$ cat src/rtl/apb_slave.sv
// apb_slave: APB responder with a word-addressed register bank and a fixed
// number of wait states per transfer.
// Optional feature macro: APB_SLAVE_PSLVERR_EN. When defined, accesses outside
// the bank (paddr >= DEPTH*4) or with paddr[1:0] != 0 complete with
// pslverr=1, reads return 0, and writes are dropped. When undefined, pslverr
// is tied to 0 and addresses alias modulo DEPTH*4.
module apb_slave #(
  parameter int ADDR_WIDTH  = 32,
  parameter int DATA_WIDTH  = 32,
  parameter int DEPTH       = 16,
  parameter int WAIT_CYCLES = 1
) (
  input  logic                  clk,
  input  logic                  rst_n,
  input  logic                  psel,
  input  logic                  penable,
  input  logic                  pwrite,
  input  logic [ADDR_WIDTH-1:0] paddr,
  input  logic [DATA_WIDTH-1:0] pwdata,
  output logic [DATA_WIDTH-1:0] prdata,
  output logic                  pready,
  output logic                  pslverr
);

  localparam int         IW      = $clog2(DEPTH);
  localparam logic [3:0] WAIT_LD = 4'(WAIT_CYCLES);

  typedef enum logic {IDLE, ACCESS} state_t;

  state_t                r_state, w_state_nxt;
  logic [3:0]            r_cnt;
  logic [IW-1:0]         r_idx;
  logic                  r_wr;
  logic [DATA_WIDTH-1:0] r_wdata;
  logic [DATA_WIDTH-1:0] r_mem [DEPTH];
  logic                  r_pready;
  logic [DATA_WIDTH-1:0] r_prdata;

  logic                  w_setup, w_done, w_abort, w_set_rdy;
  logic [IW-1:0]         w_idx, w_cur_idx;
  logic                  w_cur_wr, w_cur_ok;

  assign w_idx = paddr[2 +: IW];

  // Bus events seen on the current edge.
  assign w_setup = (r_state == IDLE)   &&  psel && !penable;
  assign w_abort = (r_state == ACCESS) && !psel;
  assign w_done  = (r_state == ACCESS) &&  psel && penable && r_pready;

  // pready rises when the wait counter hits zero; with no wait states that
  // is already the setup edge, so the live bus fields must be used there.
  assign w_set_rdy = (w_setup && (WAIT_LD == 4'd0)) ||
                     ((r_state == ACCESS) && psel && (r_cnt == 4'd1));
  assign w_cur_idx = w_setup ? w_idx  : r_idx;
  assign w_cur_wr  = w_setup ? pwrite : r_wr;

`ifdef APB_SLAVE_PSLVERR_EN
  localparam logic [ADDR_WIDTH-1:0] LIMIT = ADDR_WIDTH'(DEPTH * 4);

  logic r_ok;
  logic r_slverr;
  logic w_ok;

  assign w_ok     = (paddr < LIMIT) && (paddr[1:0] == 2'b00);
  assign w_cur_ok = w_setup ? w_ok : r_ok;
  assign pslverr  = r_slverr;

  // Range verdict is frozen at setup along with the rest of the request.
  always_ff @(posedge clk or negedge rst_n) begin
    if (!rst_n)       r_ok <= 1'b0;
    else if (w_setup) r_ok <= w_ok;
  end

  // Error flag shadows pready: set with it, cleared with it.
  always_ff @(posedge clk or negedge rst_n) begin
    if (!rst_n)                 r_slverr <= 1'b0;
    else if (w_done || w_abort) r_slverr <= 1'b0;
    else if (w_set_rdy)         r_slverr <= !w_cur_ok;
  end
`else
  logic w_unused_addr;

  // Only the index bits matter; the rest of the address aliases.
  assign w_unused_addr = ^{paddr[ADDR_WIDTH-1:2+IW], paddr[1:0]};
  assign w_cur_ok      = 1'b1;
  assign pslverr       = 1'b0;
`endif

  // FSM state register.
  always_ff @(posedge clk or negedge rst_n) begin
    if (!rst_n) r_state <= IDLE;
    else        r_state <= w_state_nxt;
  end

  // Next state: setup enters ACCESS, completion or abort returns to IDLE.
  always_comb begin
    w_state_nxt = r_state;
    case (r_state)
      IDLE:    if (psel && !penable) w_state_nxt = ACCESS;
      ACCESS:  if (!psel || (penable && r_pready)) w_state_nxt = IDLE;
      default: w_state_nxt = IDLE;
    endcase
  end

  // Request capture on the setup edge.
  always_ff @(posedge clk or negedge rst_n) begin
    if (!rst_n) begin
      r_idx   <= '0;
      r_wr    <= 1'b0;
      r_wdata <= '0;
    end else if (w_setup) begin
      r_idx   <= w_idx;
      r_wr    <= pwrite;
      r_wdata <= pwdata;
    end
  end

  // Wait counter: load at setup, count down through the access phase.
  always_ff @(posedge clk or negedge rst_n) begin
    if (!rst_n)                                r_cnt <= 4'd0;
    else if (w_setup)                          r_cnt <= WAIT_LD;
    else if (w_abort)                          r_cnt <= 4'd0;
    else if (r_state == ACCESS && r_cnt != 0)  r_cnt <= r_cnt - 4'd1;
  end

  // Registered pready, high for exactly one cycle per transfer.
  always_ff @(posedge clk or negedge rst_n) begin
    if (!rst_n)                 r_pready <= 1'b0;
    else if (w_done || w_abort) r_pready <= 1'b0;
    else if (w_set_rdy)         r_pready <= 1'b1;
  end

  // Read data is sampled alongside pready and held until the next read.
  always_ff @(posedge clk or negedge rst_n) begin
    if (!rst_n)
      r_prdata <= '0;
    else if (w_set_rdy && !w_cur_wr)
      r_prdata <= w_cur_ok ? r_mem[w_cur_idx] : '0;
  end

  // Register bank: writes land only on the completion edge.
  always_ff @(posedge clk or negedge rst_n) begin
    if (!rst_n) begin
      for (int i = 0; i < DEPTH; i++) r_mem[i] <= '0;
    end else if (w_done && r_wr && w_cur_ok) begin
      r_mem[r_idx] <= r_wdata;
    end
  end

  assign prdata = r_prdata;
  assign pready = r_pready;

endmodule
$ cat config.mk
export PLATFORM = ihp-sg13g2
export DESIGN_NAME = apb_slave
export DESIGN_NICKNAME = d
export VERILOG_FILES = /design/src/rtl/apb_slave.sv
export SDC_FILE = /design/constraint.sdc
export NUM_CORES = 1
export LEC_CHECK = 0
export BUFFER_PORTS_ARGS = -buffer_cell sg13g2_buf_2
export CAP_MARGIN = 30
export CORE_MARGIN = 24
export CORE_UTILIZATION = 60
export DETAILED_ROUTE_END_ITERATION = 10
export GPL_TIMING_DRIVEN = 0
export MAX_ROUTING_LAYER = Metal4
export PLACE_DENSITY_LB_ADDON = 0.05
export SLEW_MARGIN = 20
export SYNTH_ARGS = -nofsm -noshare
export SYNTH_HDL_FRONTEND = slang
export SYNTH_SLANG_ARGS = --single-unit
$ cat constraint.sdc
create_clock -name clk -period 4.4 [get_ports clk]
set_input_delay 0.44 -clock clk [delete_from_list [all_inputs] [get_ports clk]]
set_output_delay 0.44 -clock clk [all_outputs]
set_load 0.02 [all_outputs]
$ cat ihp-sg13g2_excerpts/config.mk
# Some lines of ihp-sg13g2/config.mk
# A value set with ?= is a default, which the design's own settings replace.
export DONT_USE_CELLS += \
sg13g2_lgcp_1 \
sg13g2_sighold \
sg13g2_slgcp_1 \
sg13g2_dfrbp_2
export CORE_MARGIN ?= 17.5
export PLACE_DENSITY ?= 0.65
export MIN_ROUTING_LAYER    ?= Metal2
export MAX_ROUTING_LAYER    ?= Metal5
$ cat ihp-sg13g2_excerpts/tech.lef
# Some lines of ihp-sg13g2/lef/sg13g2_tech.lef
LAYER Metal1
  TYPE ROUTING ;
  DIRECTION HORIZONTAL ;
  PITCH 0.42 ;
  WIDTH 0.16 ;
END Metal1
LAYER Metal2
  TYPE ROUTING ;
  DIRECTION VERTICAL ;
  PITCH 0.48 ;
  WIDTH 0.20 ;
END Metal2
LAYER Metal3
  TYPE ROUTING ;
  DIRECTION HORIZONTAL ;
  PITCH 0.42 ;
  WIDTH 0.20 ;
END Metal3
LAYER Metal4
  TYPE ROUTING ;
  DIRECTION VERTICAL ;
  PITCH 0.48 ;
  WIDTH 0.20 ;
END Metal4
LAYER Metal5
  TYPE ROUTING ;
  DIRECTION HORIZONTAL ;
  PITCH 0.42 ;
  WIDTH 0.20 ;
END Metal5
# Some lines of ihp-sg13g2/lef/sg13g2_stdcell.lef
SITE CoreSite
  CLASS CORE ;
  SIZE 0.48 BY 3.78 ;
END CoreSite
$ cat ihp-sg13g2_excerpts/setRC.tcl
# Some lines of ihp-sg13g2/setRC.tcl
# Resistance in kohm and capacitance in pF, per um of wire. Final timing uses extracted values instead.
set_layer_rc -layer Metal2 -resistance 2.53519E-03 -capacitance 1.69121E-04
set_layer_rc -layer Metal3 -resistance 1.54329E-03 -capacitance 1.82832E-04
set_layer_rc -layer Metal4 -resistance 6.31424E-04 -capacitance 1.66454E-04
set_layer_rc -layer Metal5 -resistance 6.84051E-04 -capacitance 8.57431E-05
set_wire_rc -signal -resistance 2.07259E-03 -capacitance 1.73072E-04
set_wire_rc -clock -resistance 2.48603E-03 -capacitance 1.44812E-04
$ cat ihp-sg13g2_excerpts/cells.lib
/* An excerpt, not the whole library; the values are those that the flow read. Cells: for some kinds
   of gate, the type with the most instances after synthesis of the first run. It also covers part
   of the worst setup path after synthesis of the first run. Delay tables are given for some arcs of
   that path, cut to the rows and columns near its slews and loads. Of an arc's conditions, only
   those that set its delay on the path are kept. Everything else is left out. */
/* ihp-sg13g2/lib/sg13g2_stdcell_typ_1p20V_25C.lib */
library (sg13g2_stdcell_typ_1p20V_25C) {
  delay_model : table_lookup;
  capacitive_load_unit (1,pf);
  leakage_power_unit : "1pW";
  time_unit : "1ns";
  voltage_unit : "1V";
  nom_temperature : 25;
  nom_voltage : 1.2;
  operating_conditions (sg13g2_stdcell_typ_1p20V_25C) {
    process : 1;
    temperature : 25;
    voltage : 1.2;
  }
  lu_table_template (TIMING_DELAY_7x7ds1) {
    variable_1 : input_net_transition;
    variable_2 : total_output_net_capacitance;
  }
  cell (sg13g2_a221oi_1) {
    area : 14.5152;
    pin (Y) {
      direction : "output";
      function : "!((A1*A2)+(B1*B2)+C1)";
      timing () {
        related_pin : "B1";
        timing_sense : negative_unate;
        timing_type : combinational;
        when : "(A1 * !A2 * B2 * !C1)";
        cell_rise (TIMING_DELAY_7x7ds1) {
          index_1 ("0.0186, 0.0966, 0.174");
          index_2 ("0.001, 0.0234, 0.039");
          values ( \
            "0.0954356, 0.296232, 0.433787", \
            "0.122105, 0.32595, 0.464102", \
            "0.141586, 0.351917, 0.490416" \
          );
        }
      }
    }
    pin (A1) {
      direction : "input";
      capacitance : 0.00296655;
    }
    pin (A2) {
      direction : "input";
      capacitance : 0.00300247;
    }
    pin (B1) {
      direction : "input";
      capacitance : 0.00292453;
    }
    pin (B2) {
      direction : "input";
      capacitance : 0.00302059;
    }
    pin (C1) {
      direction : "input";
      capacitance : 0.0028559;
    }
  }
  cell (sg13g2_buf_1) {
    area : 7.2576;
    cell_leakage_power : 110.317;
    pin (X) {
      direction : "output";
      function : "A";
    }
    pin (A) {
      direction : "input";
      capacitance : 0.00226339;
    }
  }
  cell (sg13g2_buf_4) {
    area : 14.5152;
    pin (X) {
      direction : "output";
      function : "A";
      timing () {
        related_pin : "A";
        timing_sense : positive_unate;
        timing_type : combinational;
        cell_fall (TIMING_DELAY_7x7ds1) {
          index_1 ("0.0186, 0.0966, 0.174");
          index_2 ("0.001, 0.0936, 0.156");
          values ( \
            "0.0624446, 0.126646, 0.162059", \
            "0.0998451, 0.165055, 0.200625", \
            "0.124525, 0.191821, 0.227359" \
          );
        }
      }
    }
    pin (A) {
      direction : "input";
      capacitance : 0.00370215;
    }
  }
  cell (sg13g2_dfrbpq_1) {
    area : 48.9888;
    cell_leakage_power : 510.516;
    pin (Q) {
      direction : "output";
      function : "IQ";
    }
    pin (CLK) {
      direction : "input";
      capacitance : 0.00276968;
    }
    pin (D) {
      direction : "input";
      capacitance : 0.00141962;
    }
    pin (RESET_B) {
      direction : "input";
      capacitance : 0.00508666;
    }
    ff (IQ,IQN) {
      clear : "RESET_B'";
      clocked_on : "CLK";
      next_state : "D";
    }
  }
  cell (sg13g2_inv_4) {
    area : 10.8864;
    pin (Y) {
      direction : "output";
      function : "!(A)";
      timing () {
        related_pin : "A";
        timing_sense : negative_unate;
        timing_type : combinational;
        cell_rise (TIMING_DELAY_7x7ds1) {
          index_1 ("0.0186, 0.0966, 0.174");
          index_2 ("0.001, 0.0936");
          values ( \
            "0.01671, 0.0844096", \
            "0.031066, 0.126824", \
            "0.0379709, 0.16034" \
          );
        }
      }
    }
    pin (A) {
      direction : "input";
      capacitance : 0.0112211;
    }
  }
  cell (sg13g2_mux2_1) {
    area : 18.144;
    cell_leakage_power : 246.339;
    pin (X) {
      direction : "output";
      function : "(!S*A0)+(S*A1)";
    }
    pin (A0) {
      direction : "input";
      capacitance : 0.00278055;
    }
    pin (A1) {
      direction : "input";
      capacitance : 0.00288461;
    }
    pin (S) {
      direction : "input";
      capacitance : 0.00505031;
    }
  }
  cell (sg13g2_nand2_1) {
    area : 7.2576;
    cell_leakage_power : 81.2456;
    pin (Y) {
      direction : "output";
      function : "!(A*B)";
    }
    pin (A) {
      direction : "input";
      capacitance : 0.00288593;
    }
    pin (B) {
      direction : "input";
      capacitance : 0.00297812;
    }
  }
  cell (sg13g2_nor2_2) {
    area : 10.8864;
    pin (Y) {
      direction : "output";
      function : "!(A+B)";
      timing () {
        related_pin : "B";
        timing_sense : negative_unate;
        timing_type : combinational;
        cell_rise (TIMING_DELAY_7x7ds1) {
          index_1 ("0.0186, 0.0966");
          index_2 ("0.001, 0.0234");
          values ( \
            "0.0310609, 0.0993172", \
            "0.0515849, 0.133242" \
          );
        }
      }
    }
    pin (A) {
      direction : "input";
      capacitance : 0.00580332;
    }
    pin (B) {
      direction : "input";
      capacitance : 0.00560432;
    }
  }
  cell (sg13g2_or2_1) {
    area : 9.072;
    pin (X) {
      direction : "output";
      function : "(A+B)";
      timing () {
        related_pin : "B";
        timing_sense : positive_unate;
        timing_type : combinational;
        cell_fall (TIMING_DELAY_7x7ds1) {
          index_1 ("0.0186, 0.0966");
          index_2 ("0.001, 0.0234, 0.039");
          values ( \
            "0.0860163, 0.150795, 0.186651", \
            "0.117977, 0.183621, 0.219802" \
          );
        }
      }
    }
    pin (A) {
      direction : "input";
      capacitance : 0.00246875;
    }
    pin (B) {
      direction : "input";
      capacitance : 0.00229712;
    }
  }
}
* Word-level counts from Yosys, hierarchy flattened
Cells that the tools add are included.
Widths: inputs -> output; s select.
** Storage, ports and cells
- Flip-flop bits (word level) :: 587
** Cells by class
- Reductions and logical operators :: 21
- Order comparisons :: 3
- Bitwise logic cells :: 3
- $add $sub $neg :: 1
- Eq/ne operators :: 1
- Mux-type cells :: 16
** Operator list (number)
- $bwmux 512 :: 1
- $bmux 32 s4 :: 1
- $demux 32 s4 :: 1
- $mux 32 :: 3
- $mux 4 :: 4
- $logic_and 1x1->1 :: 13
- $ge 5x5->1 const B :: 2
- $not 4->5 :: 2
- $lt 5x1->1 const B :: 1
- $mux 1 :: 5
- $eq 4x1->1 const B :: 1
- $reduce_bool 4->1 :: 1
- $sub 4x1->4 const B :: 1
- $logic_not 1->1 :: 3
- $reduce_bool 3->1 :: 1
- $logic_or 1x1->1 :: 2
- $pmux 1 s2 :: 1
- $reduce_bool 2->1 :: 1
- $not 1->1 :: 1

* Depth between registers and ports, before layout
Gate-level depths: netlist of the first run.
- Depth in word-level cells :: 8
- Gate-level depth with buffers :: 15
- Depth with buffers taken out :: 8

* Worst setup path before layout of the first run
Ideal clock, no wire load.
- Path kind :: input -> register
- From :: input port penable
- To :: register r_prdata[11] (netlist: prdata[11])
- Path slack :: 2.595 ns
- Data required time :: 4.270 ns
- Stages on the path :: 14
- Library setup time :: 0.130 ns
- Buffers on the path :: 6
- Arrival :: 1.675 ns
- Path through :: buf_8 -> or2_1 -> buf_8 -> nor2_2 -> buf_8 -> a21oi_2 -> buf_4 -> inv_4 -> buf_16 -> buf_16 -> mux4_1 -> or2_1 -> a221oi_1 -> a22oi_1
** On the way
- Word-level cells in the longest chain between the ends :: 7
- Elaborated cells on any way between the ends :: 10
** Ends and longest elaborated chain
- start, declared :: line 16 : input logic penable,
- $logic_not 1->1 (*) :: line 46 : assign w_setup = (r_state == IDLE) && psel && !penable;
- $logic_and 1x1->1 (*) :: line 46
- $mux 4
- $not 4->5 (implied by the code) :: line 138 : r_prdata <= w_cur_ok ? r_mem[w_cur_idx] : '0;
- $bmux 32 s4 :: line 138
- $mux 32 (implied by the code) (2 in a row) :: line 138
- end signal, assigned :: line 138
- end, declared :: line 37 : logic [DATA_WIDTH-1:0] r_prdata;
Every way passes the cells marked *; elsewhere a longest branch is shown, timed or not. The select of a mux whose other input is x is not followed.
A chain may end at the register's enable or synchronous reset.

* Final worst setup path of the first run
- From :: register r_state
- To :: register r_prdata[25] (netlist: prdata[25])
** On the way
- Word-level cells in the longest chain between the ends :: 8
- Elaborated cells on any way between the ends :: 13
** Ends and longest elaborated chain
- start, declared :: line 30 : state_t r_state, w_state_nxt;
- start signal, assigned :: line 92 : else r_state <= w_state_nxt;
- $not 1->1 :: line 46
- $logic_and 1x1->1 (2 in a row) :: line 46
- $mux 4
- $not 4->5 (implied by the code) :: line 138
- $bmux 32 s4 :: line 138
- $mux 32 (implied by the code) (2 in a row) :: line 138
Several ways; a longest one is shown, not always the timed one. The select of a mux whose other input is x is not followed.

* Cells and area after synthesis of the first run, for the excerpt's cell types
** Instances and area
- dfrbpq_1 :: number 587, total area 28756.4 µm²
- mux2_1 :: number 555, total area 10069.9 µm²
- nand2_1 :: number 151, total area 1095.9 µm²
- buf_1 :: number 97, total area 704.0 µm²
- or2_1 :: number 66, total area 598.8 µm²
- a221oi_1 :: number 31, total area 450.0 µm²
- buf_4 :: number 24, total area 348.4 µm²
- inv_4 :: number 3, total area 32.7 µm²
- nor2_2 :: number 3, total area 32.7 µm²
- types not in the excerpt (22) :: number 573, total area 10019.7 µm²
- total :: number 2090, total area 52108.3 µm²

* Worst setup path after synthesis of the first run, arc by arc
Ideal clock, no wire load.
** Start of the path
- Path kind :: input -> register
- Input arrival :: 0.4400 ns
** Arcs
- buf_8 :: arc A -> X, edge in and out fall -> fall, input transition 0.0000 ns, fanout 5, output load 0.0169 pF, arc delay 0.0598 ns, output arrival 0.4998 ns
- or2_1 :: arc A -> X, edge in and out fall -> fall, input transition 0.0214 ns, fanout 1, output load 0.0084 pF, arc delay 0.1152 ns, output arrival 0.6150 ns
- buf_8 :: arc A -> X, edge in and out fall -> fall, input transition 0.0436 ns, fanout 4, output load 0.0149 pF, arc delay 0.0799 ns, output arrival 0.6948 ns
- nor2_2 :: arc B -> Y, edge in and out fall -> rise, input transition 0.0221 ns, fanout 1, output load 0.0087 pF, arc delay 0.0557 ns, output arrival 0.7505 ns
- buf_8 :: arc A -> X, edge in and out rise -> rise, input transition 0.0541 ns, fanout 5, output load 0.0220 pF, arc delay 0.0814 ns, output arrival 0.8319 ns
- a21oi_2 :: arc A2 -> Y, edge in and out rise -> fall, input transition 0.0261 ns, fanout 1, output load 0.0036 pF, arc delay 0.0489 ns, output arrival 0.8808 ns
- buf_4 :: arc A -> X, edge in and out fall -> fall, input transition 0.0384 ns, fanout 3, output load 0.0220 pF, arc delay 0.0866 ns, output arrival 0.9673 ns
- inv_4 :: arc A -> Y, edge in and out fall -> rise, input transition 0.0323 ns, fanout 2, output load 0.0260 pF, arc delay 0.0389 ns, output arrival 1.0062 ns
- buf_16 :: arc A -> X, edge in and out rise -> rise, input transition 0.0362 ns, fanout 10, output load 0.1272 pF, arc delay 0.0895 ns, output arrival 1.0958 ns
- buf_16 :: arc A -> X, edge in and out rise -> rise, input transition 0.0458 ns, fanout 10, output load 0.0983 pF, arc delay 0.0885 ns, output arrival 1.1842 ns
- mux4_1 :: arc S0 -> X, edge in and out rise -> fall, input transition 0.0392 ns, fanout 1, output load 0.0022 pF, arc delay 0.2098 ns, output arrival 1.3940 ns
- or2_1 :: arc B -> X, edge in and out fall -> fall, input transition 0.0375 ns, fanout 1, output load 0.0029 pF, arc delay 0.0994 ns, output arrival 1.4934 ns
- a221oi_1 :: arc B1 -> Y, edge in and out fall -> rise, input transition 0.0284 ns, fanout 1, output load 0.0031 pF, arc delay 0.1175 ns, output arrival 1.6108 ns
- a22oi_1 :: arc B2 -> Y, edge in and out rise -> fall, input transition 0.1084 ns, fanout 1, output load 0.0014 pF, arc delay 0.0642 ns, output arrival 1.6750 ns
** At the end point
- Arrival :: 1.6750 ns
- Data required time :: 4.2701 ns
- Path slack :: 2.5950 ns

==> metrics.md, run 1 <==
| Metric | Value |
|---|---|
| Fraction of final layout cells sized beyond drive strength 1 | `0.125` |
| Portion of total power attributed to sequential cells | `0.535` |
| Syn Area/Cell | `24.9 µm²` |
| Simple-gate area share of the yosys netlist | `0.0672` |
| Worst Clk Skew | `0.0144 ns` |
| Metal2 Routed Length | `62500 µm` |
| Period utilisation layout | `0.747` |
| Area of the mapped netlist | `0.0521 mm²` |
| CTS H-tree depth | `4` |
| Total length of routed Metal4 wires | `6060 µm` |
| Initial antenna violation count | `1` |
| Sum of Metal3 wire segment lengths after detailed routing | `56100 µm` |
| Worst-skew pair later-pin latency | `0.35 ns` |
| Sum of net half-perimeters after detailed placement | `94500 µm` |
| Area growth from synthesis to layout | `13.4%` |
| Global Route Usage Sum | `0.190` |
| Hold Crit Class | `in2reg` |
| First DRT Iteration DRCs | `1383` |
| Endpoints failing hold | `0` |
| Required arrival time at the worst endpoint | `4.59 ns` |
| Total internal power | `11900 µW` |
| Post-route DRC violation count | `0` |
| Top fanout value on the critical path | `8` |
| Vias in the first global route | `20.1k` |
| DIE WIDTH | `343 µm` |
| Cell area power density | `251 mW/mm²` |
| TritonCTS clock tree | `done` |
| Ant diodes | `0` |
| Drt first pass iters | `5` |
| Number of buffers added to fix hold violations after cts | `0` |
| Floorplan die area | `0.117 mm²` |
| Switching Fraction | `0.195` |
| Crit path setup slack, layout | `1.11 ns` |
| Clock-pin transition on the worst setup and hold timing paths | `0.02 ns` |
| Clock Root Buffer | `sg13g2_buf_16` |
| Setup bufs post-CTS | `0` |
| Instance count of the mapped netlist | `2090` |
| Critical path start-end classification | `reg2reg` |
| Net Count, Synth | `2159` |
| Largest net degree at the start of global routing | `17` |
| Total gr overflow | `0` |
| Type of destination of the critical path | `register` |
| Boundary pin count | `103` |
| Count of buffers inserted at the top-level ports | `69` |
| Taps Inserted | `0` |
| Worst Setup Start Kind | `register` |
| Pin slew with the least headroom to its limit | `0.673 ns` |
| Post-Place Setup Slack | `0.894 ns` |
| Worst IR Drop VDD | `0.00495 V` |
| Total chip power | `14800 µW` |
| Core Region | `0.0856 mm²` |
| Psw | `2890 µW` |
| Dominant cells by area after synthesis | `sg13g2_dfrbpq_1 (55%), sg13g2_mux2_1 (19%), sg13g2_mux4_1 (9.4%)` |
| Largest buffer count on any clock path | `3` |
| Pleak | `2.14 µW` |
| Flip-flop cell with the highest count after synthesis | `sg13g2_dfrbpq_1` |
| Drt total wl | `125000 µm` |
| Worst slew margin relative to its limit | `0.731` |
| Count of final setup violators | `0` |
| TritonCTS Buffers | `91` |
| Effective utilization at floorplan | `0.608` |
| Result of the run | `finished with violations` |
| Number of warnings issued by yosys | `1` |
| Seq cells post-synth | `587` |
| Tightest hold margin | `0.234 ns` |
| Xor/xnor cell area share of the yosys netlist | `0` |
| CTS-repair resized insts | `0` |
| Clock power frac | `0.329` |
| Max-fanout violation count | `1` |
| Timing-limited maximum frequency | `304 MHz` |
| Time the worst path needs with I/O delays and setup | `3.29 ns` |
| Aggregate negative setup slack | `0 ns` |
| Proportion of synthesized chip area in sequential cells | `0.552` |
| First-pass GRT wire length | `177000 µm` |
| Antenna violation net count after detailed routing | `0` |
| Average detailed-routed wire length per instance | `49.4 µm` |
| Count of cell types in the netlist | `31` |
| RSZ-0062 raised after global routing | `no` |
| R2R setup slack | `1.11 ns` |
| Count of final max-slew check failures | `0` |
| Sink Count | `587` |
| Number of vias in the routed layout | `19.3k` |
| Failing checks | `fanout limit` |
| Data arrival, critical path | `3.48 ns` |
| Part of the power in combinational logic | `0.135` |
| Final net count | `2587` |
| Fillcell total | `3553` |
| Post-synth top area cell | `sg13g2_dfrbpq_1` |
| Vert. Die Dim | `343 µm` |
| Share of the synthesized area in compound gates (AO/OA/AOI/OAI) | `0.0240` |
| Combinational family with the most area after synthesis | `multiplexers` |
| Routability-driven placement congestion ratio | `0.598` |
| Multiplexer share of the synthesized area | `0.287` |
| Max_cap viols | `0` |
| Cell row count | `77` |
| Average vias per placed instance | `7.64` |
| Top-area cell type share of the netlist area | `0.552` |
==> registers in the layout, summed over array words and instances, names as in the netlist <==
name	count
r_mem	512
r_state	1
r_idx	4
r_wr	1
r_wdata	32
r_cnt	4
prdata	32
pready	1
==> through the flow <==
| step | util | instance area, µm² | cells |
|---|---|---|---|
| after floorplan | - | 52100 | 2090 |
| after global placement | 0.616 | 52700 | 2159 |
| after detailed placement | 0.638 | 54700 | 2425 |
| after CTS | 0.690 | 59100 | 2523 |
| after global routing | 0.690 | 59100 | 2523 |
| final | 0.690 | 59100 | 2523 |
==> path summary, 6_finish.rpt <==
path	startpoint	to	cells after the start
worst max register to register	r_state	prdata[25]	18
worst min-delay path	penable	r_state	2
min in group asynchronous	rst_n	r_mem[430]	3
worst max-delay path	r_state	prdata[25]	18
max in group asynchronous	rst_n	r_mem[125]	6
worst min register to register	r_cnt[3]	r_cnt[3]	2
==> cell usage after synthesis (2+ instances only) <==
cell type        instances
sg13g2_a21o_1           18
sg13g2_a21oi_1          13
sg13g2_a221oi_1         31
sg13g2_a22oi_1          33
sg13g2_buf_1            97
sg13g2_buf_16            5
sg13g2_buf_2            38
sg13g2_buf_4            24
sg13g2_buf_8            71
sg13g2_dfrbpq_1        587
sg13g2_inv_1            55
sg13g2_inv_2             2
sg13g2_inv_4             3
sg13g2_mux2_1          555
sg13g2_mux4_1          128
sg13g2_nand2_1         151
sg13g2_nand2b_1          4
sg13g2_nand3_1          78
sg13g2_nand3b_1          3
sg13g2_nand4_1          34
sg13g2_nor2_1           67
sg13g2_nor2_2            3
sg13g2_nor2b_1           4
sg13g2_nor3_1            5
sg13g2_nor3_2            2
sg13g2_o21ai_1           9
sg13g2_or2_1            66
==> placed cells by master, fill, tap and decap left out, types with 4 or more instances in the layout <==
| cell | synthesis | final |
|---|---|---|
| sg13g2_mux2_1 | 555 | 555 |
| sg13g2_dfrbpq_1 | 587 | 587 |
| sg13g2_mux4_1 | 128 | 128 |
| sg13g2_buf_1 | 97 | 363 |
| sg13g2_buf_8 | 71 | 71 |
| sg13g2_buf_2 | 38 | 107 |
| sg13g2_nor2b_1 | 4 | 4 |
| sg13g2_a21oi_1 | 13 | 13 |
| sg13g2_o21ai_1 | 9 | 9 |
| sg13g2_nand2b_1 | 4 | 4 |
| sg13g2_inv_1 | 55 | 55 |
| sg13g2_nand2_1 | 151 | 151 |
| sg13g2_or2_1 | 66 | 66 |
| sg13g2_a21o_1 | 18 | 18 |
| sg13g2_a22oi_1 | 33 | 33 |
| sg13g2_a221oi_1 | 31 | 31 |
| sg13g2_nor2_1 | 67 | 67 |
| sg13g2_buf_4 | 24 | 24 |
| sg13g2_nand4_1 | 34 | 34 |
| sg13g2_nand3_1 | 78 | 78 |
| sg13g2_buf_16 | 5 | 103 |
| sg13g2_nor3_1 | 5 | 5 |
==> critical path: stages, from the launching register on <==
cell	delay, ns
sg13g2_dfrbpq_1	0.18
sg13g2_buf_8	0.08
sg13g2_or2_1	0.11
sg13g2_buf_8	0.08
sg13g2_nor2_2	0.06
sg13g2_buf_8	0.09
sg13g2_a21oi_2	0.07
sg13g2_buf_4	0.11
sg13g2_inv_4	0.05
sg13g2_buf_16	0.08
sg13g2_buf_1	0.51
sg13g2_buf_16	0.22
sg13g2_buf_1	0.47
sg13g2_buf_8	0.21
sg13g2_buf_1	0.29
sg13g2_nand2_1	0.11
sg13g2_nand3_1	0.07
sg13g2_nand4_1	0.20
sg13g2_a22oi_1	0.15
==> power groups by stage <==
stage | Combinational (µW) | Sequential (µW) | Clock [µW]
2_1_floorplan | 1130 | 8020 | 0
3_3_place_gp | 1810 | 8140 | 0
3_5_place_dp | 1980 | 7990 | 0
4_1_cts | 1990 | 7930 | 4860
5_1_grt | 2130 | 7960 | 5050
6_report | 2000 | 7930 | 4880
==> cell type report <==
class,count,area [µm²],share of cell area
Buffer,235,3300,0.0558
Clock buffer,98,4450,0.0752
Inverter,60,347,0.00586
Multi-Input combinational cell,1207,19700,0.333
Sequential cell,587,28800,0.486
Tie cell,1,7.26,0.000123
Timing Repair Buffer,335,2560,0.0432
==> per-layer routing <==
layer,GRT usage,share of wire,vias up
Metal4,0.00549,0.049,0
Metal5,-,0,-
Metal2,0.337,0.50,9656
Metal3,0.221,0.45,675
Metal1,-,-,8954
==> cell families after synthesis <==
family,after synthesis
multiplexers,683
flip-flops,587
AND/OR/NAND/NOR,419
other,1
AO/OA/AOI/OAI,105
buffers and inverters,295
Power figures use the tool's default switching activity.
==> run 2: changes to the inputs <==
clock period = 3.45 ns   (was 4.4 ns; I/O delays follow)
==> metrics.md, run 2 (synthesized netlist as in run 1, its figures left out) <==
| Metric | Value |
|---|---|
| Result of the run | `finished with violations` |
| Failing checks | `fanout limit` |
| Worst slew margin relative to its limit | `0.751 (+0.0199)` |
| Hold Crit Class | `in2reg` |
| Psw | `3690 µW (+28%)` |
| Cell with the largest stage delay on the worst path | `sg13g2_buf_1` |
| Count of final max-slew check failures | `0 (unchanged)` |
| Largest buffer count on any clock path | `3 (unchanged)` |
| First-pass GRT wire length | `177000 µm (unchanged)` |
| Cell row count | `77 (unchanged)` |
| Fraction of final layout cells sized beyond drive strength 1 | `0.126 (+0.000396)` |
| Vert. Die Dim | `343 µm (unchanged)` |
| Global Route Usage Sum | `0.190 (unchanged)` |
| Critical path startpoint | `r_state` |
| Switching Fraction | `0.195 (about the same)` |
| Type of destination of the critical path | `register` |
| Effective utilization at floorplan | `0.608 (unchanged)` |
| Number of buffers and inverters on the critical path | `11 (unchanged)` |
| Time the worst path needs with I/O delays and setup | `3.00 ns (-0.289 ns)` |
| Levels on crit path | `18 (unchanged)` |
| Clock Root Buffer | `sg13g2_buf_16` |
| Max_cap viols | `0 (unchanged)` |
| Most used cell, CP | `sg13g2_buf_8` |
| Worst Clk Skew | `0.0136 ns (-0.000855 ns)` |
| Boundary pin count | `103 (unchanged)` |
| Total internal power | `15200 µW (+28%)` |
| Average vias per placed instance | `7.65 (+0.12%)` |
| Part of the power in combinational logic | `0.135 (about the same)` |
| Routability-driven placement congestion ratio | `0.598 (unchanged)` |
| Count of buffers inserted at the top-level ports | `69 (unchanged)` |
| Taps Inserted | `0 (unchanged)` |
| Cell area power density | `320 mW/mm² (+27%)` |
| Endpoints failing hold | `0 (unchanged)` |
| Endpoint of the most critical setup path | `prdata[26]` |
| Final net count | `2587 (unchanged)` |
| Critical register-to-register path startpoint | `r_state` |
| Post-Place Setup Slack | `0.0387 ns (-0.855 ns)` |
| R2R setup slack | `0.45 ns (-0.66 ns)` |
| Worst Setup Start Kind | `register` |
| Clock-pin transition on the worst setup and hold timing paths | `0.02 ns (about the same)` |
| Worst path max stage delay | `0.45 ns (-0.06 ns)` |
| Portion of total power attributed to sequential cells | `0.536 (about the same)` |
| TritonCTS clock tree | `done` |
| Count of final setup violators | `0 (unchanged)` |
| Core Region | `0.0856 mm² (unchanged)` |
| Cell depth of the worst hold path | `2 (unchanged)` |
| Worst-skew pair later-pin latency | `0.35 ns (about the same)` |
| Number of vias in the routed layout | `19.3k (+0.12%)` |
| TritonCTS Buffers | `91 (unchanged)` |
| Most common library cell in the layout ignoring fill and taps | `sg13g2_dfrbpq_1` |
| Antenna violation net count after detailed routing | `0 (unchanged)` |
| Top fanout value on the critical path | `8 (unchanged)` |
| Number of flip-flops in the largest register | `512 (unchanged)` |
| RSZ-0062 raised after global routing | `no` |
| CTS H-tree depth | `4 (unchanged)` |
| DIE WIDTH | `343 µm (unchanged)` |
| Average detailed-routed wire length per instance | `49.4 µm (about the same)` |
| Initial antenna violation count | `1 (unchanged)` |
| Sink Count | `587 (unchanged)` |
| Max-fanout violation count | `1 (unchanged)` |
| Ant diodes | `0 (unchanged)` |
| Data arrival, critical path | `3.20 ns (-0.28 ns)` |
| Leading cell types in the layout, fill and taps excluded | `sg13g2_dfrbpq_1 (587), sg13g2_mux2_1 (555), sg13g2_buf_1 (362), sg13g2_nand2_1 (151), sg13g2_mux4_1 (128)` |
| Reg with most FFs | `r_mem` |
| Number of placed instances, taps included | `2425 (unchanged)` |
| Total gr overflow | `0 (unchanged)` |
| CTS-repair resized insts | `0 (unchanged)` |
| Drt total wl | `125000 µm (about the same)` |
| Number of buffers added to fix hold violations after cts | `0 (unchanged)` |
| Clock power frac | `0.329 (about the same)` |
| Largest net degree at the start of global routing | `17 (unchanged)` |
| Aggregate negative setup slack | `0 ns (unchanged)` |
| First DRT Iteration DRCs | `1329 (-3.9%)` |
| Critical path start-end classification | `reg2reg` |
| Pleak | `2.14 µW (about the same)` |
| Sum of net half-perimeters after detailed placement | `94500 µm (unchanged)` |
| Post-route DRC violation count | `0 (unchanged)` |
| Drt first pass iters | `5 (unchanged)` |
| Required arrival time at the worst endpoint | `3.65 ns (-0.94 ns)` |
| Floorplan die area | `0.117 mm² (unchanged)` |
| Crit path setup slack, layout | `0.451 ns (-0.661 ns)` |
| Endpoint of the most critical register-to-register path | `prdata[26]` |
| Count of placed standard cells in the final layout, fillers left out | `2523 (unchanged)` |
| Family with the most delay on the worst path | `buffers and inverters` |
| Period utilisation layout | `0.869 (+0.122)` |
| R2R cell count | `18 (unchanged)` |
| Vias in the first global route | `20.1k (unchanged)` |
| Sequence of cells on the critical path | `buf_8, or2_1, buf_8, nor2_2, buf_8, a21oi_2, buf_4, inv_4, buf_16, buf_2, buf_16, buf_1, buf_8, buf_1, nand2_1, nand3_1, nand4_1, a22oi_1` |
| Setup bufs post-CTS | `0 (unchanged)` |
| Pin slew with the least headroom to its limit | `0.623 ns (-0.0498 ns)` |
| Area growth from synthesis to layout | `13.4% (about the same)` |
| Worst IR Drop VDD | `0.00634 V (+28%)` |
| Timing-limited maximum frequency | `333 MHz (+9.6%)` |
## run 2: changes by cell type in the layout (fill, tap and decap cells not counted)
| cell | previous run | this run |
|---|---|---|
| sg13g2_buf_2 | 107 | 108 |
| sg13g2_buf_1 | 363 | 362 |
## run 2: worst register-to-register path: cells and delay by family (launching register included)
kind / cells / stage delay (ns)
compound gates: 2 / 0.22
buf+inv: 11 / 1.89
flops: 1 / 0.18
simple gates: 5 / 0.56
## run 2: worst min path at each step
stage	from	end	slack, ns
final	penable	r_state	0.14
after global routing	penable	r_state	0.06
after CTS	penable	r_state	0.07
after detailed placement	r_cnt[3]	r_cnt[3]	0.27
after global placement	r_cnt[3]	r_cnt[3]	0.27
after floorplan	r_cnt[3]	r_cnt[3]	0.25
## run 2: per-stage QoR
stage / utilization / total power (µW) / hold WS (ns) / instance area [µm²]
after floorplan: - / 11700 / 0.255 / 52100
after global placement: 0.616 / 12700 / 0.267 / 52700
after detailed placement: 0.638 / 12700 / 0.270 / 54700
after CTS: 0.690 / 18900 / 0.0662 / 59100
after global routing: 0.690 / 19300 / 0.0625 / 59100
final: 0.690 / 18900 / 0.137 / 59100
## run 2: power groups by stage
stage	clock [µW]	combinational [µW]	sequential (µW)
floorplan	0	1440	10200
global placement	0	2300	10400
detailed placement	0	2530	10200
CTS	6200	2540	10100
global route	6440	2710	10200
finish	6220	2550	10100
## run 2: final cells by class
| cell class | instances | area (µm²) |
|---|---|---|
| Timing Repair Buffer | 335 | 2560 |
| Inverter | 60 | 347 |
| Buffer | 235 | 3300 |
| Sequential cell | 587 | 28800 |
| Fill cell | 3553 | 26500 |
| Clock buffer | 98 | 4450 |
| Multi-Input combinational cell | 1207 | 19700 |
| Tie cell | 1 | 7.26 |
## run 2: routing by layer
layer / wire length, µm / share of wire / global-route usage
Metal5: 0 / 0 / -
Metal4: 5790 / 0.046 / 0.00549
Metal3: 56100 / 0.45 / 0.221
Metal2: 62700 / 0.50 / 0.337
==> run 3: changes to the inputs <==
BUFFER_PORTS_ARGS = -buffer_cell sg13g2_buf_4   (was -buffer_cell sg13g2_buf_2)
CORE_ASPECT_RATIO = 0.6   (was not set)
==> metrics.md, run 3 (synthesized netlist as in run 1, its figures left out) <==
| Metric | Value |
|---|---|
| Taps Inserted | `0 (unchanged)` |
| RSZ-0062 raised after global routing | `no` |
| Area growth from synthesis to layout | `14.2%` |
| Final cell area excluding filler cells | `0.0595 mm² (+0.63%)` |
| Leading cell types in the layout, fill and taps excluded | `sg13g2_dfrbpq_1 (587), sg13g2_mux2_1 (555), sg13g2_buf_1 (363), sg13g2_nand2_1 (151), sg13g2_mux4_1 (128)` |
| Worst Clk Skew | `0.00784 ns (-0.00574 ns)` |
| Ant diodes | `0 (unchanged)` |
| Worst IR Drop VDD | `0.00639 V (+0.79%)` |
| Pin slew with the least headroom to its limit | `0.668 ns (+0.0442 ns)` |
| Antenna violation net count after detailed routing | `0 (unchanged)` |
| TritonCTS Buffers | `91 (unchanged)` |
| Worst Setup Start Kind | `register` |
| Drt first pass iters | `5 (unchanged)` |
| Boundary pin count | `103 (unchanged)` |
| Fraction of final layout cells sized beyond drive strength 1 | `0.125 (-0.000396)` |
| Cell area power density | `320 mW/mm² (+0.21%)` |
| Number of vias in the routed layout | `18.7k (-3.1%)` |
| DIE WIDTH | `428 µm (+25%)` |
| Required arrival time at the worst endpoint | `3.63 ns (-0.02 ns)` |
| Timing-limited maximum frequency | `309 MHz (-7.3%)` |
| Clock Root Buffer | `sg13g2_buf_16` |
| Type of destination of the critical path | `register` |
| Final net count | `2587 (unchanged)` |
| Count of final max-slew check failures | `0 (unchanged)` |
| Metal2 Routed Length | `55400 µm (-12%)` |
| Average detailed-routed wire length per instance | `50.9 µm (+3.0%)` |
| CTS H-tree depth | `4 (unchanged)` |
| Reg with most FFs | `r_mem` |
| Largest buffer count on any clock path | `3 (unchanged)` |
| Average vias per placed instance | `7.41 (-3.1%)` |
| Post-route DRC violation count | `0 (unchanged)` |
| Effective utilization at floorplan | `0.615 (+0.00616)` |
| Most common library cell in the layout ignoring fill and taps | `sg13g2_dfrbpq_1` |
| Drt total wl | `128000 µm (+3.0%)` |
| Max_cap viols | `0 (unchanged)` |
| Floorplan die area | `0.118 mm² (+0.79%)` |
| Vias in the first global route | `20.3k (+1.4%)` |
| Number of flip-flops in the largest register | `512 (unchanged)` |
| Number of buffers added to fix hold violations after cts | `0 (unchanged)` |
| Data arrival, critical path | `3.42 ns (+0.22 ns)` |
| Setup bufs post-CTS | `0 (unchanged)` |
| Sum of net half-perimeters after detailed placement | `99500 µm (+5.3%)` |
| Post-Place Cell Area | `0.0550 mm² (+0.69%)` |
| Pleak | `2.08 µW (-2.9%)` |
| Global Route Usage Sum | `0.192 (+0.00119)` |
| Final core occ | `0.702 (+0.0114)` |
| First-pass GRT wire length | `182000 µm (+2.8%)` |
| Period utilisation layout | `0.938 (+0.0688)` |
| Cell row count | `59 (-23%)` |
| Total length of routed Metal4 wires | `3030 µm (-48%)` |
| Total gr overflow | `0 (unchanged)` |
| Aggregate negative setup slack | `0 ns (unchanged)` |
| Worst slew margin relative to its limit | `0.734 (-0.0176)` |
| Vert. Die Dim | `276 µm (-19%)` |
| Top fanout value on the critical path | `8 (unchanged)` |
| CTS-repair resized insts | `0 (unchanged)` |
| Routability-driven placement congestion ratio | `0.582 (-2.6%)` |
| Critical path start-end classification | `reg2reg` |
| Clock-pin transition on the worst setup and hold timing paths | `0.02 ns (about the same)` |
| Worst-skew pair later-pin latency | `0.33 ns (-0.02 ns)` |
| TritonCTS clock tree | `done` |
| Time the worst path needs with I/O delays and setup | `3.24 ns (+0.237 ns)` |
| Failing checks | `fanout limit` |
| Sink Count | `587 (unchanged)` |
| Result of the run | `finished with violations` |
| Sum of Metal3 wire segment lengths after detailed routing | `69900 µm (+25%)` |
| Count of buffers inserted at the top-level ports | `69 (unchanged)` |
| Tightest hold margin | `0.157 ns (+0.0202 ns)` |
| Count of final setup violators | `0 (unchanged)` |
| Max-fanout violation count | `1 (unchanged)` |
| Endpoints failing hold | `0 (unchanged)` |
| Core Region | `0.0848 mm² (-1.0%)` |
| Hold Crit Class | `in2reg` |
| Initial antenna violation count | `0 (-1)` |
| First DRT Iteration DRCs | `1154 (-13%)` |
| Largest net degree at the start of global routing | `17 (unchanged)` |
run 3: changes by cell type in the layout (fill, tap and decap cells not counted):
cell	before	now
sg13g2_buf_2	108	38
sg13g2_buf_4	24	93
sg13g2_buf_1	362	363
run 3: layout make-up:
| cell class | instances | area (µm²) |
|---|---|---|
| sequential | 587 | 28800 |
| inverter | 60 | 347 |
| clock buffer | 98 | 4450 |
| timing repair buffer | 335 | 2930 |
| tie | 1 | 7.26 |
| fill | 3422 | 25300 |
| multi-input combinational | 1207 | 19700 |
| buffer | 235 | 3300 |
run 3: worst paths after layout:
check	to	start	cells after the start	slack [ns]
max in group asynchronous	r_mem[487]	rst_n	6	1.68
worst min-delay path	r_state	penable	2	0.16
worst min register to register	r_cnt[3]	r_cnt[3]	2	0.30
min in group asynchronous	r_mem[436]	rst_n	3	0.84
worst max-delay path	prdata[11]	r_state	18	0.21
worst max register to register	prdata[11]	r_state	18	0.21
run 3: power breakdown:
part,internal (µW),switching [µW]
combinational,1250,1430
clock,4120,2110
sequential,9920,213
run 3: stage by stage:
step | cells | power [µW] | setup slack (ns)
floorplan | 2090 | 11700 | 1.74
global placement | 2159 | 12700 | -0.991
detailed placement | 2425 | 12800 | 0.0916
CTS | 2523 | 19000 | 0.233
global route | 2523 | 19400 | 0.108
finish | 2523 | 19100 | 0.213
run 3: critical path, cell delays in order (launching register included):
cell	delay, ns
sg13g2_dfrbpq_1	0.18
sg13g2_buf_8	0.08
sg13g2_or2_1	0.12
sg13g2_buf_8	0.09
sg13g2_nor2_2	0.06
sg13g2_buf_8	0.09
sg13g2_a21oi_2	0.06
sg13g2_buf_4	0.11
sg13g2_inv_4	0.04
sg13g2_buf_16	0.07
sg13g2_buf_1	0.51
sg13g2_buf_16	0.22
sg13g2_buf_1	0.43
sg13g2_buf_8	0.20
sg13g2_buf_1	0.28
sg13g2_nand2_1	0.13
sg13g2_nand3_1	0.06
sg13g2_nand4_1	0.22
sg13g2_a22oi_1	0.14
run 3: metal layers:
layer / vias to the layer above / part of all wire / GRT usage
Metal4: 0 / 0.024 / 0.00251
Metal1: 8957 / - / -
Metal2: 9313 / 0.43 / 0.278
Metal5: - / 0 / -
Metal3: 435 / 0.54 / 0.273
